File: src/rtl/icb_dma_master.sv
// icb_dma_master: single-outstanding ICB block mover between a 1-cycle-latency local SRAM and an ICB slave.
// Optional build macro ICB_DMA_ERR_ABORT_EN ends a block right after its first errored response.
module icb_dma_master #(
    parameter int ADDR_W  = 32,
    parameter int DATA_W  = 32,
    parameter int LADDR_W = 13
) (
    input  logic               clk,
    input  logic               rst_n,
    input  logic               start,
    input  logic               dir,
    input  logic [ADDR_W-1:0]  icb_base,
    input  logic [LADDR_W-1:0] loc_base,
    input  logic [LADDR_W-1:0] len,
    output logic               busy,
    output logic               done,
    output logic [LADDR_W-1:0] err_cnt,
    output logic               icb_cmd_valid,
    input  logic               icb_cmd_ready,
    output logic               icb_cmd_read,
    output logic [ADDR_W-1:0]  icb_cmd_addr,
    output logic [DATA_W-1:0]  icb_cmd_wdata,
    output logic [3:0]         icb_cmd_wmask,
    input  logic               icb_rsp_valid,
    output logic               icb_rsp_ready,
    input  logic [DATA_W-1:0]  icb_rsp_rdata,
    input  logic               icb_rsp_err,
    output logic               loc_rd_en,
    output logic [LADDR_W-1:0] loc_rd_addr,
    input  logic [DATA_W-1:0]  loc_rd_data,
    output logic               loc_wr_en,
    output logic [LADDR_W-1:0] loc_wr_addr,
    output logic [DATA_W-1:0]  loc_wr_data
);
    typedef enum logic [2:0] {IDLE, LRD, LAT, CMD, RSP, DONE} state_t;

    state_t             state, state_nxt;
    logic               dir_q;
    logic [ADDR_W-1:0]  icb_base_q;
    logic [LADDR_W-1:0] loc_base_q, len_q, idx, idx_inc;
    logic [DATA_W-1:0]  wdata_q;
    logic               rsp_fire, last_word, abort;

    assign idx_inc       = idx + 1'b1;
    assign last_word     = (idx_inc == len_q);
    assign rsp_fire      = (state == RSP) && icb_rsp_valid;
    assign icb_cmd_wmask = 4'hF;

`ifdef ICB_DMA_ERR_ABORT_EN
    // First error of the block: err_cnt is still zero when it arrives.
    assign abort = icb_rsp_err && (err_cnt == '0);
`else
    assign abort = 1'b0;
`endif

    // NOTE: sequential state uses non-blocking assignments so every register samples pre-edge values.
    always_ff @(posedge clk or negedge rst_n) begin
        if (!rst_n) state <= IDLE;
        else        state <= state_nxt;
    end

    // NOTE: every output of this block gets a default first, so no path can infer a latch.
    always_comb begin
        state_nxt     = state;
        busy          = (state != IDLE);
        done          = (state == DONE);
        icb_cmd_valid = 1'b0;
        icb_cmd_read  = 1'b0;
        icb_cmd_addr  = '0;
        icb_cmd_wdata = '0;
        icb_rsp_ready = 1'b0;
        loc_rd_en     = 1'b0;
        loc_rd_addr   = '0;
        case (state)
            IDLE: begin
                if (start) begin
                    if (len == '0) state_nxt = DONE;
                    else if (dir)  state_nxt = CMD;
                    else           state_nxt = LRD;
                end
            end
            LRD: begin
                loc_rd_en   = 1'b1;
                loc_rd_addr = loc_base_q + idx;
                state_nxt   = LAT;
            end
            LAT: state_nxt = CMD;
            CMD: begin
                // Fields come from registers only, so they hold steady while ready is low.
                icb_cmd_valid = 1'b1;
                icb_cmd_read  = dir_q;
                icb_cmd_addr  = icb_base_q + ADDR_W'({idx, 2'b00});
                icb_cmd_wdata = wdata_q;
                if (icb_cmd_ready) state_nxt = RSP;
            end
            RSP: begin
                icb_rsp_ready = 1'b1;
                if (icb_rsp_valid) begin
                    if (last_word || abort) state_nxt = DONE;
                    else if (dir_q)         state_nxt = CMD;
                    else                    state_nxt = LRD;
                end
            end
            DONE:    state_nxt = IDLE;
            default: state_nxt = IDLE;
        endcase
    end

    always_ff @(posedge clk or negedge rst_n) begin
        if (!rst_n) begin
            dir_q       <= 1'b0;
            icb_base_q  <= '0;
            loc_base_q  <= '0;
            len_q       <= '0;
            idx         <= '0;
            err_cnt     <= '0;
            wdata_q     <= '0;
            loc_wr_en   <= 1'b0;
            loc_wr_addr <= '0;
            loc_wr_data <= '0;
        end else begin
            loc_wr_en <= 1'b0;
            if (state == IDLE && start) begin
                dir_q      <= dir;
                icb_base_q <= icb_base;
                loc_base_q <= loc_base;
                len_q      <= len;
                idx        <= '0;
                err_cnt    <= '0;
            end
            if (state == LAT) wdata_q <= loc_rd_data;
            if (rsp_fire) begin
                idx <= idx_inc;
                if (icb_rsp_err && err_cnt != '1) err_cnt <= err_cnt + 1'b1;
                if (dir_q && !abort) begin
                    loc_wr_en   <= 1'b1;
                    loc_wr_addr <= loc_base_q + idx;
                    loc_wr_data <= icb_rsp_rdata;
                end
            end
        end
    end
endmodule

File: config.mk
export PLATFORM = ihp-sg13g2
export DESIGN_NAME = icb_dma_master
export DESIGN_NICKNAME = d
export VERILOG_FILES = /design/src/rtl/icb_dma_master.sv
export SDC_FILE = /design/constraint.sdc
export NUM_CORES = 1
export LEC_CHECK = 0
export BUFFER_PORTS_ARGS = -buffer_cell sg13g2_buf_2
export CORE_MARGIN = 20
export CORE_UTILIZATION = 58
export CTS_BUF_LIST = sg13g2_buf_16
export DETAILED_ROUTE_END_ITERATION = 16
export GPL_TIMING_DRIVEN = 0
export PLACE_DENSITY_LB_ADDON = 0.15
export SKIP_LAST_GASP = 1
export SLEW_MARGIN = 30
export SYNTH_ARGS = -nofsm -noshare
export SYNTH_HDL_FRONTEND = slang
export SYNTH_SLANG_ARGS = --single-unit
File: constraint.sdc
create_clock -name clk -period 3.8 [get_ports clk]
set_input_delay 0.38 -clock clk [delete_from_list [all_inputs] [get_ports clk]]
set_output_delay 0.38 -clock clk [all_outputs]
set_load 0.02 [all_outputs]
==> results of run 1 <==
## layer usage
layer	vias to the layer above	wire (um)	GRT usage
Metal5	-	0	0
Metal4	0	1080	0.00147
Metal3	159	18000	0.197
Metal2	3630	20800	0.302
Metal1	3978	-	-
## flip-flops by register name, indices dropped and copies added (netlist names)
register and cells:
dir_q 1, state 3, icb_base_q 32, loc_wr_addr 13, loc_base_q 13, err_cnt 13
loc_wr_data 32, idx 13, wdata_q 32, len_q 13, loc_wr_en 1
## through the flow
step           instances   util  setup slack (ps)  cell area [um^2]  total power, mW
2_1_floorplan        905      -              1840             16200             5.18
3_3_place_gp        1175  0.689              1120             18600             5.99
3_5_place_dp        1243  0.707              1490             19100             6.10
4_1_cts             1298  0.790              1120             21400             8.71
5_1_grt             1298  0.790               956             21400             9.04
6_report            1298  0.790              1130             21400             8.70
## synthesized netlist by cell type (all sizes together)
| master | number |
|---|---|
| a22oi | 6 |
| inv | 24 |
| nand2 | 61 |
| xor2 | 28 |
| or4 | 3 |
| a21o | 14 |
| nor2b | 15 |
| mux2 | 124 |
| and3 | 7 |
| tiehi | 1 |
| buf | 72 |
| nor4 | 9 |
| nand4 | 6 |
| xnor2 | 42 |
| nand3b | 2 |
| nor2 | 93 |
| and2 | 55 |
| or3 | 6 |
| nor3 | 11 |
| o21ai | 68 |
| nand2b | 10 |
| nand3 | 32 |
| a221oi | 9 |
| and4 | 3 |
| or2 | 7 |
| dfrbpq | 166 |
| a21oi | 28 |
## layout make-up
type                       instances  area [um^2]  share of cell area
buffer                            72          630              0.0294
clock buffer                      49         2220               0.104
clock inverter                     6         32.7             0.00153
sequential                       166         8130               0.380
tie                                4         29.0             0.00136
inverter                          24          131             0.00611
timing repair buffer             338         2940               0.138
multi-input combinational        639         7270               0.340
## cells by family (layout without fill, tap and decap cells)
family,count (synthesis),after routing,synth area share
compound gates,125,125,0.0777
xor+xnor,70,70,0.0628
buf+inv,96,489,0.0470
flops,166,166,0.503
mux,124,124,0.139
other cells,1,4,0.000449
simple gates,320,320,0.170
## report_power, final
group          total, mW  switching, mW  internal, mW
clock network       2.57          0.698          1.87
registers           3.68          0.309          3.37
logic               2.45           1.30          1.15
## worst paths after layout
path                                            startpoint  slack [ps]  cells after the start                          end
worst max register to register          idx[0]$_DFFE_PN0P_        1730                     14         state[2]$_DFFE_PN0P_
min in group asynchronous                            rst_n         630                      3    loc_base_q[7]$_DFFE_PN0P_
worst min register to register  loc_wr_addr[2]$_DFFE_PN0P_         280                      2   loc_wr_addr[2]$_DFFE_PN0P_
max in group asynchronous                            rst_n        2510                      5  loc_wr_data[25]$_DFFE_PN0P_
worst min-delay path                          icb_base[22]         250                      3   icb_base_q[22]$_DFFE_PN0P_
worst max-delay path                    idx[2]$_DFFE_PN0P_        1130                     14             icb_cmd_addr[14]
## worst max-delay path, cell delays in order, from the launching register on
cell and delay, ps:
sg13g2_dfrbpq_1 170, sg13g2_buf_2 100, sg13g2_buf_1 170, sg13g2_a221oi_1 270
sg13g2_o21ai_1 110, sg13g2_a21oi_2 130, sg13g2_nand3_1 180, sg13g2_and3_1 130
sg13g2_buf_2 90, sg13g2_a21o_1 110, sg13g2_buf_1 100, sg13g2_a21oi_1 120
sg13g2_o21ai_1 100, sg13g2_a21oi_1 110, sg13g2_buf_2 140
==> run summary, run 1 <==
======================================================================================
Clock slew at the register clock pins of the worst setup and hold paths .        20 ps
H-tree depth ............................................................            5
Largest net degree at the start of global routing .......................           17
DR iter-0 viols .........................................................          340
Hold buffers post-CTS ...................................................            0
Critical path arrival ...................................................      2290 ps
Leading cell types by total area after synthesis ........................ sg13g2_dfrbpq_1 50%, sg13g2_mux2_1 14%, sg13g2_nor2_1 4.1%, sg13g2_o21ai_1 3.8%, sg13g2_xnor2_1 3.8%
Maximum clock insertion buffer count ....................................            3
Wire length of the first global-routing pass ............................     58800 um
Die boundary height .....................................................       207 um
DR vias .................................................................         7767
Number of buffers inserted during clock tree synthesis ..................           49
GRT Overall Usage .......................................................        0.122
Antenna-violating nets left .............................................            0
Drc violations ..........................................................            0
Largest voltage drop on the vdd net .....................................      8080 uV
Critical path type ...................................................... flip-flop to output port
Part of the Yosys area used for sequential elements .....................        0.503
Failing checks .......................................................... fanout limit
Pwr/cell area ...........................................................  407 nW/um^2
I/O pin cnt .............................................................          275
Initial core utilization ................................................        0.597
Type of the worst min-delay path ........................................ input port to flip-flop
Per-cell via count in the routed design .................................         5.98
Number of global-route vias before repair ...............................         7911
Transition time at the pin with the least slew margin ...................       279 ps
Most area-hungry cell type in the Yosys netlist ......................... sg13g2_dfrbpq_1
Data required time at the worst endpoint ................................      3420 ps
Category of the worst setup path capture point ..........................  output port
Net count, final ........................................................         1423
Buffers added on ports ..................................................          270
Clock tree root driver cell ............................................. sg13g2_buf_16
Final Hold Slack ........................................................       254 ps
Number of iterations in the first detailed-routing pass .................            5
Minimum period implied by the final worst setup slack ...................      2670 ps
Synth cell types ........................................................           35
Clock sink count ........................................................          166
Setup repair after global routing missed its margin .....................        false
Setup-violating endpoint count in the final report ......................            0
Standard-cell rows ......................................................           43
Final routed wire length divided by cell count ..........................      30.7 um
Count of max-cap constraint violations ..................................            0
Post-DP HPWL ............................................................     31000 um
Synth Instances .........................................................          902
Die ar. .................................................................   42800 um^2
Achievable clock frequency ..............................................      374 MHz
Fraction of synthesized cell area taken by the top area cell type .......        0.503
Clock tree from TritonCTS ...............................................         done
Antenna violations before repair ........................................            0
Post-synthesis instance area ............................................   16200 um^2
Max Fanout on Critical Path .............................................            8
Floorplan Core Area .....................................................   27100 um^2
Share of the cycle needed by the critical path after routing ............        0.704
Sort of element at the start of the critical path .......................    flip-flop
Worst-case headroom to the max-slew limit ...............................        0.889
Most common library cell in the layout ignoring fill and taps ........... sg13g2_buf_2
Number of max-fanout violations in the final report .....................            1
Tap Cells ...............................................................            0
Run status .............................................................. finished, violations left
Fillcell total ..........................................................         1037
# Post-CTS Setup Buffers ................................................            0
Antenna diodes ..........................................................            0
Total routed wirelength .................................................     39900 um
Final number of hold-violating endpoints ................................            0
Max Clock Skew ..........................................................      12.9 ps
Weighted congestion at the end of routability-driven global placement ...        0.545
Clock latency on the worst-skew pair ....................................       290 ps
Syn. warnings ...........................................................            1
Setup_tns ...............................................................         0 ps
LEAKAGE .................................................................       552 nW
Slew Viols, Final .......................................................            0
Width of the die ........................................................       207 um
Highest-count cells in the layout ignoring fill and taps ................ 284 x sg13g2_buf_2, 166 x sg13g2_dfrbpq_1, 124 x sg13g2_mux2_1
Congestion Overflow GR ..................................................            0
Share of layout cells above drive strength 1 ............................        0.266
Average footprint of a synthesized cell .................................    17.9 um^2
Synth-to-Final Area Change ..............................................        32.3%
Quantity of gates resized following cts .................................            0
Number of storage elements in the synthesis netlist .....................          166
======================================================================================
(Power assumes the default switching activity.)
==> run 2, diff against run 1 <==
--- a/config.mk
+++ b/config.mk
@@ -7,7 +7,7 @@
 export LEC_CHECK = 0
 export BUFFER_PORTS_ARGS = -buffer_cell sg13g2_buf_2
 export CORE_MARGIN = 20
-export CORE_UTILIZATION = 58
+export CORE_UTILIZATION = 54
 export CTS_BUF_LIST = sg13g2_buf_16
 export DETAILED_ROUTE_END_ITERATION = 16
 export GPL_TIMING_DRIVEN = 0
==> constraint.sdc (replaced) <==
create_clock -name clk -period 2.5 [get_ports clk]
set_input_delay 0.25 -clock clk [delete_from_list [all_inputs] [get_ports clk]]
set_output_delay 0.25 -clock clk [all_outputs]
set_load 0.02 [all_outputs]
==> run summary, run 2 (synthesized netlist as in run 1, its figures left out) <==
======================================================================================
Data required time at the worst endpoint ................................      2250 ps
Leading registers by flop count ......................................... icb_base_q (32), loc_wr_data (32), wdata_q (32)
Synth-to-Final Area Change ..............................................        33.6%
Number of buffers inserted during clock tree synthesis ..................           49
Crit-path slowest cell .................................................. sg13g2_a221oi_1
Net count, final ........................................................         1447
Max Clock Skew ..........................................................      4.65 ps
Transition time at the pin with the least slew margin ...................       307 ps
Minimum period implied by the final worst setup slack ...................      2420 ps
Final number of hold-violating endpoints ................................            0
Total routed wirelength .................................................     41100 um
NetSw ...................................................................      3.51 mW
Internal cell power .....................................................      9.73 mW
Final routed wire length divided by cell count ..........................      31.1 um
Largest voltage drop on the vdd net .....................................     10900 uV
Hold_sp .................................................................  loc_base[3]
Max Fanout on Critical Path .............................................            7
Cell count of the worst reg-to-reg path .................................           14
Hold buffers post-CTS ...................................................            0
I/O pin cnt .............................................................          275
Clock sink count ........................................................          166
Endpoint, Worst Hold .................................................... loc_base_q[3]$_DFFE_PN0P_
Slew Viols, Final .......................................................            0
Worst-case headroom to the max-slew limit ...............................        0.878
Fraction of power consumed by combinational cells .......................        0.284
Drc violations ..........................................................            0
H-tree depth ............................................................            5
Share of the cycle needed by the critical path after routing ............        0.969
Design Power ............................................................      13.2 mW
Share of layout cells above drive strength 1 ............................        0.266
Clock tree root driver cell ............................................. sg13g2_buf_16
Worst reg2reg setup slack ...............................................       410 ps
Proportion of power drawn by the clock network ..........................        0.294
Per-cell via count in the routed design .................................         5.94
Highest-count cells in the layout ignoring fill and taps ................ 287 x sg13g2_buf_2, 166 x sg13g2_dfrbpq_1, 140 x sg13g2_buf_1
Type of the worst min-delay path ........................................ input port to flip-flop
Antenna-violating nets left .............................................            0
Wire length of the first global-routing pass ............................     60000 um
Clock tree from TritonCTS ...............................................         done
Initial core utilization ................................................        0.550
Antenna diodes ..........................................................            0
Largest net degree at the start of global routing .......................           17
GRT Overall Usage .......................................................        0.118
Clock latency on the worst-skew pair ....................................       290 ps
Tap Cells ...............................................................            0
Worst-path cell chain ................................................... buf_8 -> a21o_1 -> a221oi_1 -> buf_1 -> o21ai_1 -> a21oi_2 -> nand3_1 -> and3_1 -> buf_2 -> a21o_1 -> a21oi_1 -> o21ai_1 -> a21oi_1 -> buf_2
Sort of element at the start of the critical path .......................    flip-flop
Setup-violating endpoint count in the final report ......................            0
Standard-cell rows ......................................................           45
Slowest Stage Delay on Critical Path ....................................       210 ps
Count of max-cap constraint violations ..................................            0
Width of the die ........................................................       213 um
Number of global-route vias before repair ...............................         8056
Die boundary height .....................................................       213 um
DR vias .................................................................         7857
Clock slew at the register clock pins of the worst setup and hold paths .        20 ps
Failing checks .......................................................... fanout limit
Number of iterations in the first detailed-routing pass .................            4
Post-Route Utilization ..................................................        0.735
Fraction of power spent switching nets ..................................        0.265
Floorplan Core Area .....................................................   29400 um^2
R2r endpoint ............................................................ state[2]$_DFFE_PN0P_
Weighted congestion at the end of routability-driven global placement ...        0.591
LEAKAGE .................................................................       675 nW
Buffers added on ports ..................................................          270
Critical path type ...................................................... flip-flop to output port
Antenna violations before repair ........................................            0
Pwr/cell area ...........................................................  613 nW/um^2
Achievable clock frequency ..............................................      413 MHz
Reg power frac ..........................................................        0.422
Most common library cell in the layout ignoring fill and taps ........... sg13g2_buf_2
Die ar. .................................................................   45400 um^2
Worst R2R Start ......................................................... idx[0]$_DFFE_PN0P_
Post-DP HPWL ............................................................     32100 um
Congestion Overflow GR ..................................................            0
Maximum clock insertion buffer count ....................................            3
Critical path arrival ...................................................      2170 ps
Run status .............................................................. finished, violations left
Category of the worst setup path capture point ..........................  output port
Worst hold path depth ...................................................            3
Setup repair after global routing missed its margin .....................         true
DR iter-0 viols .........................................................          442
Number of max-fanout violations in the final report .....................            1
======================================================================================
==> run 2: cell count changes in the layout (fill, tap and decap cells not counted) <==
cell | before | now
sg13g2_a21oi_1 | 26 | 25
sg13g2_a21oi_2 | 2 | 3
sg13g2_buf_1 | 121 | 140
sg13g2_buf_2 | 284 | 287
sg13g2_buf_4 | 0 | 1
sg13g2_buf_8 | 5 | 6
sg13g2_nor3_1 | 11 | 10
sg13g2_nor3_2 | 0 | 1
==> run 2: area by class of cell <==
class	instances	area [um^2]
plain buffers	71	628
multi-input cells	639	7280
clock buffers	49	2220
tie cells	4	29.0
clock inverters	6	32.7
fillers	1259	7790
flip-flops and latches	166	8130
repair buffers	363	3150
inverters	24	131
==> run 2: power by group through the flow <==
stage / clock network (mW) / registers, mW / logic (mW)
2_1_floorplan: 0 / 5.65 / 2.23
3_3_place_gp: 0 / 5.57 / 3.56
3_5_place_dp: 0 / 5.59 / 3.71
4_1_cts: 3.89 / 5.58 / 3.77
5_1_grt: 4.02 / 5.68 / 4.08
6_report: 3.89 / 5.58 / 3.77
==> run 2: through the flow <==
step | TNS (ps) | std cells | hold slack (ps) | worst slack (ps) | cell area, um^2
after floorplan | 0 | 905 | 298 | 638 | 16200
after global routing | -664 | 1322 | 99.6 | -73.3 | 21600
after global placement | -1280 | 1175 | 271 | -43.0 | 18600
final | 0 | 1322 | 121 | 77.7 | 21600
after detailed placement | 0 | 1244 | 277 | 249 | 19100
after CTS | 0 | 1316 | 94.3 | 17.6 | 21500
==> run 2: worst max-delay path by stage <==
| stage | from | endpoint | slack (ps) |
|---|---|---|---|
| CTS | idx[2]$_DFFE_PN0P_ | icb_cmd_addr[5] | 20 |
| global placement | rst_n | wdata_q[27]$_DFFE_PN0P_ | -40 |
| detailed placement | idx[2]$_DFFE_PN0P_ | icb_cmd_addr[14] | 250 |
| floorplan | idx[0]$_DFFE_PN0P_ | state[2]$_DFFE_PN0P_ | 640 |
| global route | idx[0]$_DFFE_PN0P_ | icb_cmd_addr[5] | -70 |
| finish | idx[0]$_DFFE_PN0P_ | icb_cmd_addr[14] | 80 |
==> run 2: metal layers <==
metal,wire length [um],vias up,track usage
Metal5,0,-,0
Metal4,1430,0,0.00217
Metal3,18300,193,0.185
Metal2,21300,3641,0.296
Metal1,-,4023,-
==> run 2: worst max-delay path, delay by kind of cell (launching register included) <==
family,cells,cell delay [ps]
AOI/OAI and AO/OA,8,1030
buffers and inverters,4,440
and+or+nand+nor,2,250
DFF,1,180
==> run 2: repair_timing <==
action,CTS,global route
setup buffers,17,12
pin swaps,2,12
resized for setup,1,9
setup endpoints to repair,2,37
==> run 3, diff against run 2 <==
--- a/config.mk
+++ b/config.mk
@@ -5,13 +5,14 @@
 export SDC_FILE = /design/constraint.sdc
 export NUM_CORES = 1
 export LEC_CHECK = 0
-export BUFFER_PORTS_ARGS = -buffer_cell sg13g2_buf_2
 export CORE_MARGIN = 20
-export CORE_UTILIZATION = 54
+export CORE_UTILIZATION = 63
 export CTS_BUF_LIST = sg13g2_buf_16
 export DETAILED_ROUTE_END_ITERATION = 16
+export DONT_BUFFER_PORTS = 1
 export GPL_TIMING_DRIVEN = 0
 export PLACE_DENSITY_LB_ADDON = 0.15
+export RECOVER_POWER = 100
 export SKIP_LAST_GASP = 1
 export SLEW_MARGIN = 30
 export SYNTH_ARGS = -nofsm -noshare
==> run summary, run 3 (synthesized netlist as in run 1, its figures left out) <==
======================================================================================
Run status .............................................................. finished, violations left
Failing checks .......................................................... fanout limit
Post-DP HPWL ............................................................     29100 um
Worst path most repeated cell ........................................... sg13g2_or3_1
Buffers added on ports ..................................................            0
I/O pin cnt .............................................................          275
Clock slew at the register clock pins of the worst setup and hold paths .        20 ps
GRT Overall Usage .......................................................        0.123
Crit-path slowest cell .................................................. sg13g2_mux2_2
Initial core utilization ................................................        0.653
Die boundary height .....................................................       200 um
Fraction of power consumed by combinational cells .......................        0.228
Max Fanout on Critical Path .............................................            5
Final Hold Slack ........................................................      62.4 ps
Minimum period implied by the final worst setup slack ...................      2370 ps
Standard-cell rows ......................................................           41
Slowest Stage Delay on Critical Path ....................................       230 ps
Sort of element at the start of the critical path .......................    flip-flop
NetSw ...................................................................      3.35 mW
Die ar. .................................................................   40100 um^2
Highest-count cells in the layout ignoring fill and taps ................ 166 x sg13g2_dfrbpq_1, 123 x sg13g2_mux2_1, 100 x sg13g2_buf_1
Worst Setup Slack post-DPL ..............................................       259 ps
Count of max-cap constraint violations ..................................            0
Tap Cells ...............................................................            0
Slew Viols, Final .......................................................            0
Antenna-violating nets left .............................................            0
Leading registers by flop count ......................................... icb_base_q (32), loc_wr_data (32), wdata_q (32)
Data required time at the worst endpoint ................................      2250 ps
Most common library cell in the layout ignoring fill and taps ........... sg13g2_dfrbpq_1
Floorplan Core Area .....................................................   24800 um^2
Number of buffers inserted during clock tree synthesis ..................           49
Net count, final ........................................................         1130
Fraction of power spent switching nets ..................................        0.266
Critical path arrival ...................................................      2120 ps
Share of layout cells above drive strength 1 ............................       0.0756
Reg power frac ..........................................................        0.463
Wire length of the first global-routing pass ............................     54400 um
LEAKAGE .................................................................       540 nW
Smallest setup slack after layout .......................................       129 ps
Clock tree from TritonCTS ...............................................         done
Width of the die ........................................................       200 um
Number of global-route vias before repair ...............................         6783
Clock sink count ........................................................          166
Final number of hold-violating endpoints ................................            0
Hold buffers post-CTS ...................................................            0
Number of standard cells in the final layout excluding fillers ..........         1005
Type of the worst min-delay path ........................................ input port to flip-flop
Clock latency on the worst-skew pair ....................................       290 ps
DR iter-0 viols .........................................................          404
Antenna diodes ..........................................................            0
Critical path type ...................................................... flip-flop to output port
Category of the worst setup path capture point ..........................  output port
Drc violations ..........................................................            0
Synth-to-Final Area Change ..............................................        16.0%
Maximum clock insertion buffer count ....................................            3
Largest voltage drop on the vdd net .....................................     11600 uV
Antenna violations before repair ........................................            0
Max Clock Skew ..........................................................      6.63 ps
Transition time at the pin with the least slew margin ...................       331 ps
Internal cell power .....................................................      9.26 mW
H-tree depth ............................................................            5
Proportion of power drawn by the clock network ..........................        0.309
Achievable clock frequency ..............................................      422 MHz
Placed cells ............................................................          944
Number of max-fanout violations in the final report .....................            1
Worst-path cell chain ................................................... buf_8 -> a22oi_1 -> or3_1 -> nand3_1 -> a22oi_1 -> or3_1 -> buf_1 -> a221oi_1 -> or3_1 -> nand3_1 -> a21oi_2 -> mux2_2
Pwr/cell area ...........................................................  672 nW/um^2
Congestion Overflow GR ..................................................            0
Setup_tns ...............................................................         0 ps
Number of iterations in the first detailed-routing pass .................            4
Clock tree root driver cell ............................................. sg13g2_buf_16
Largest net degree at the start of global routing .......................          167
Final routed wire length divided by cell count ..........................      38.0 um
Post-Route Utilization ..................................................        0.758
DR vias .................................................................         6919
Total routed wirelength .................................................     38200 um
Setup-violating endpoint count in the final report ......................            0
Worst-case headroom to the max-slew limit ...............................        0.868
Weighted congestion at the end of routability-driven global placement ...        0.549
Share of the cycle needed by the critical path after routing ............        0.949
Per-cell via count in the routed design .................................         6.88
======================================================================================
run 3: cell count changes in the layout (fill, tap and decap cells not counted), sizes merged:
cell,previous run,this run
buf,483,166
run 3: stage by stage:
step	cell area, um^2	power (mW)
floorplan	16200	7.87
global placement	16200	8.44
detailed placement	16500	8.65
CTS	18700	12.6
global route	18800	13.1
finish	18800	12.6
run 3: worst max-delay path: cells and delay by family, from the launching register on:
family                 cells  cell delay (ps)
and+or+nand+nor            5              730
muxes                      1              230
buffers and inverters      2              190
AOI/OAI and AO/OA          4              500
DFF                        1              190
run 3: worst paths after layout:
kind / from / slack [ps] / end / depth (start not counted)
min: loc_base[11] / 60 / loc_base_q[11]$_DFFE_PN0P_ / 2
max in group asynchronous: rst_n / 2290 / loc_wr_addr[1]$_DFFE_PN0P_ / 0
min reg2reg: icb_base_q[0]$_DFFE_PN0P_ / 310 / icb_base_q[0]$_DFFE_PN0P_ / 1
max: idx[1]$_DFFE_PN0P_ / 130 / loc_rd_addr[12] / 12
max reg2reg: idx[0]$_DFFE_PN0P_ / 220 / state[2]$_DFFE_PN0P_ / 14
min in group asynchronous: rst_n / 80 / err_cnt[3]$_DFF_PN0_ / 0
run 3: repair_timing:
| item | CTS | global route |
|---|---|---|
| setup buffers | 0 | 6 |
| setup endpoints to repair | 4 | 20 |
| pin swaps | 0 | 14 |
| gates cloned | 0 | 0 |
| gates resized for setup | 3 | 6 |
run 3: power groups by stage:
stage | sequential [mW] | combinational (mW) | clock, mW
detailed placement | 5.85 | 2.80 | 0
CTS | 5.85 | 2.87 | 3.91
floorplan | 5.65 | 2.23 | 0
global route | 5.94 | 3.10 | 4.03
global placement | 5.80 | 2.64 | 0
finish | 5.85 | 2.87 | 3.90
run 3: layout make-up:
class	count	area, um^2
tie cells	4	29.0
inverters	24	131
clock inverters	6	32.7
fillers	952	6010
clock buffers	49	2220
multi-input cells	639	7290
plain buffers	71	584
flip-flops and latches	166	8130
repair buffers	46	345
run 3: layer usage:
layer   track usage  up-vias  wire length [um]
Metal1            -     3398                 -
Metal2        0.318     3304             20100
Metal3        0.183      214             16600
Metal4      0.00503        3              1420
Metal5            0        -                32
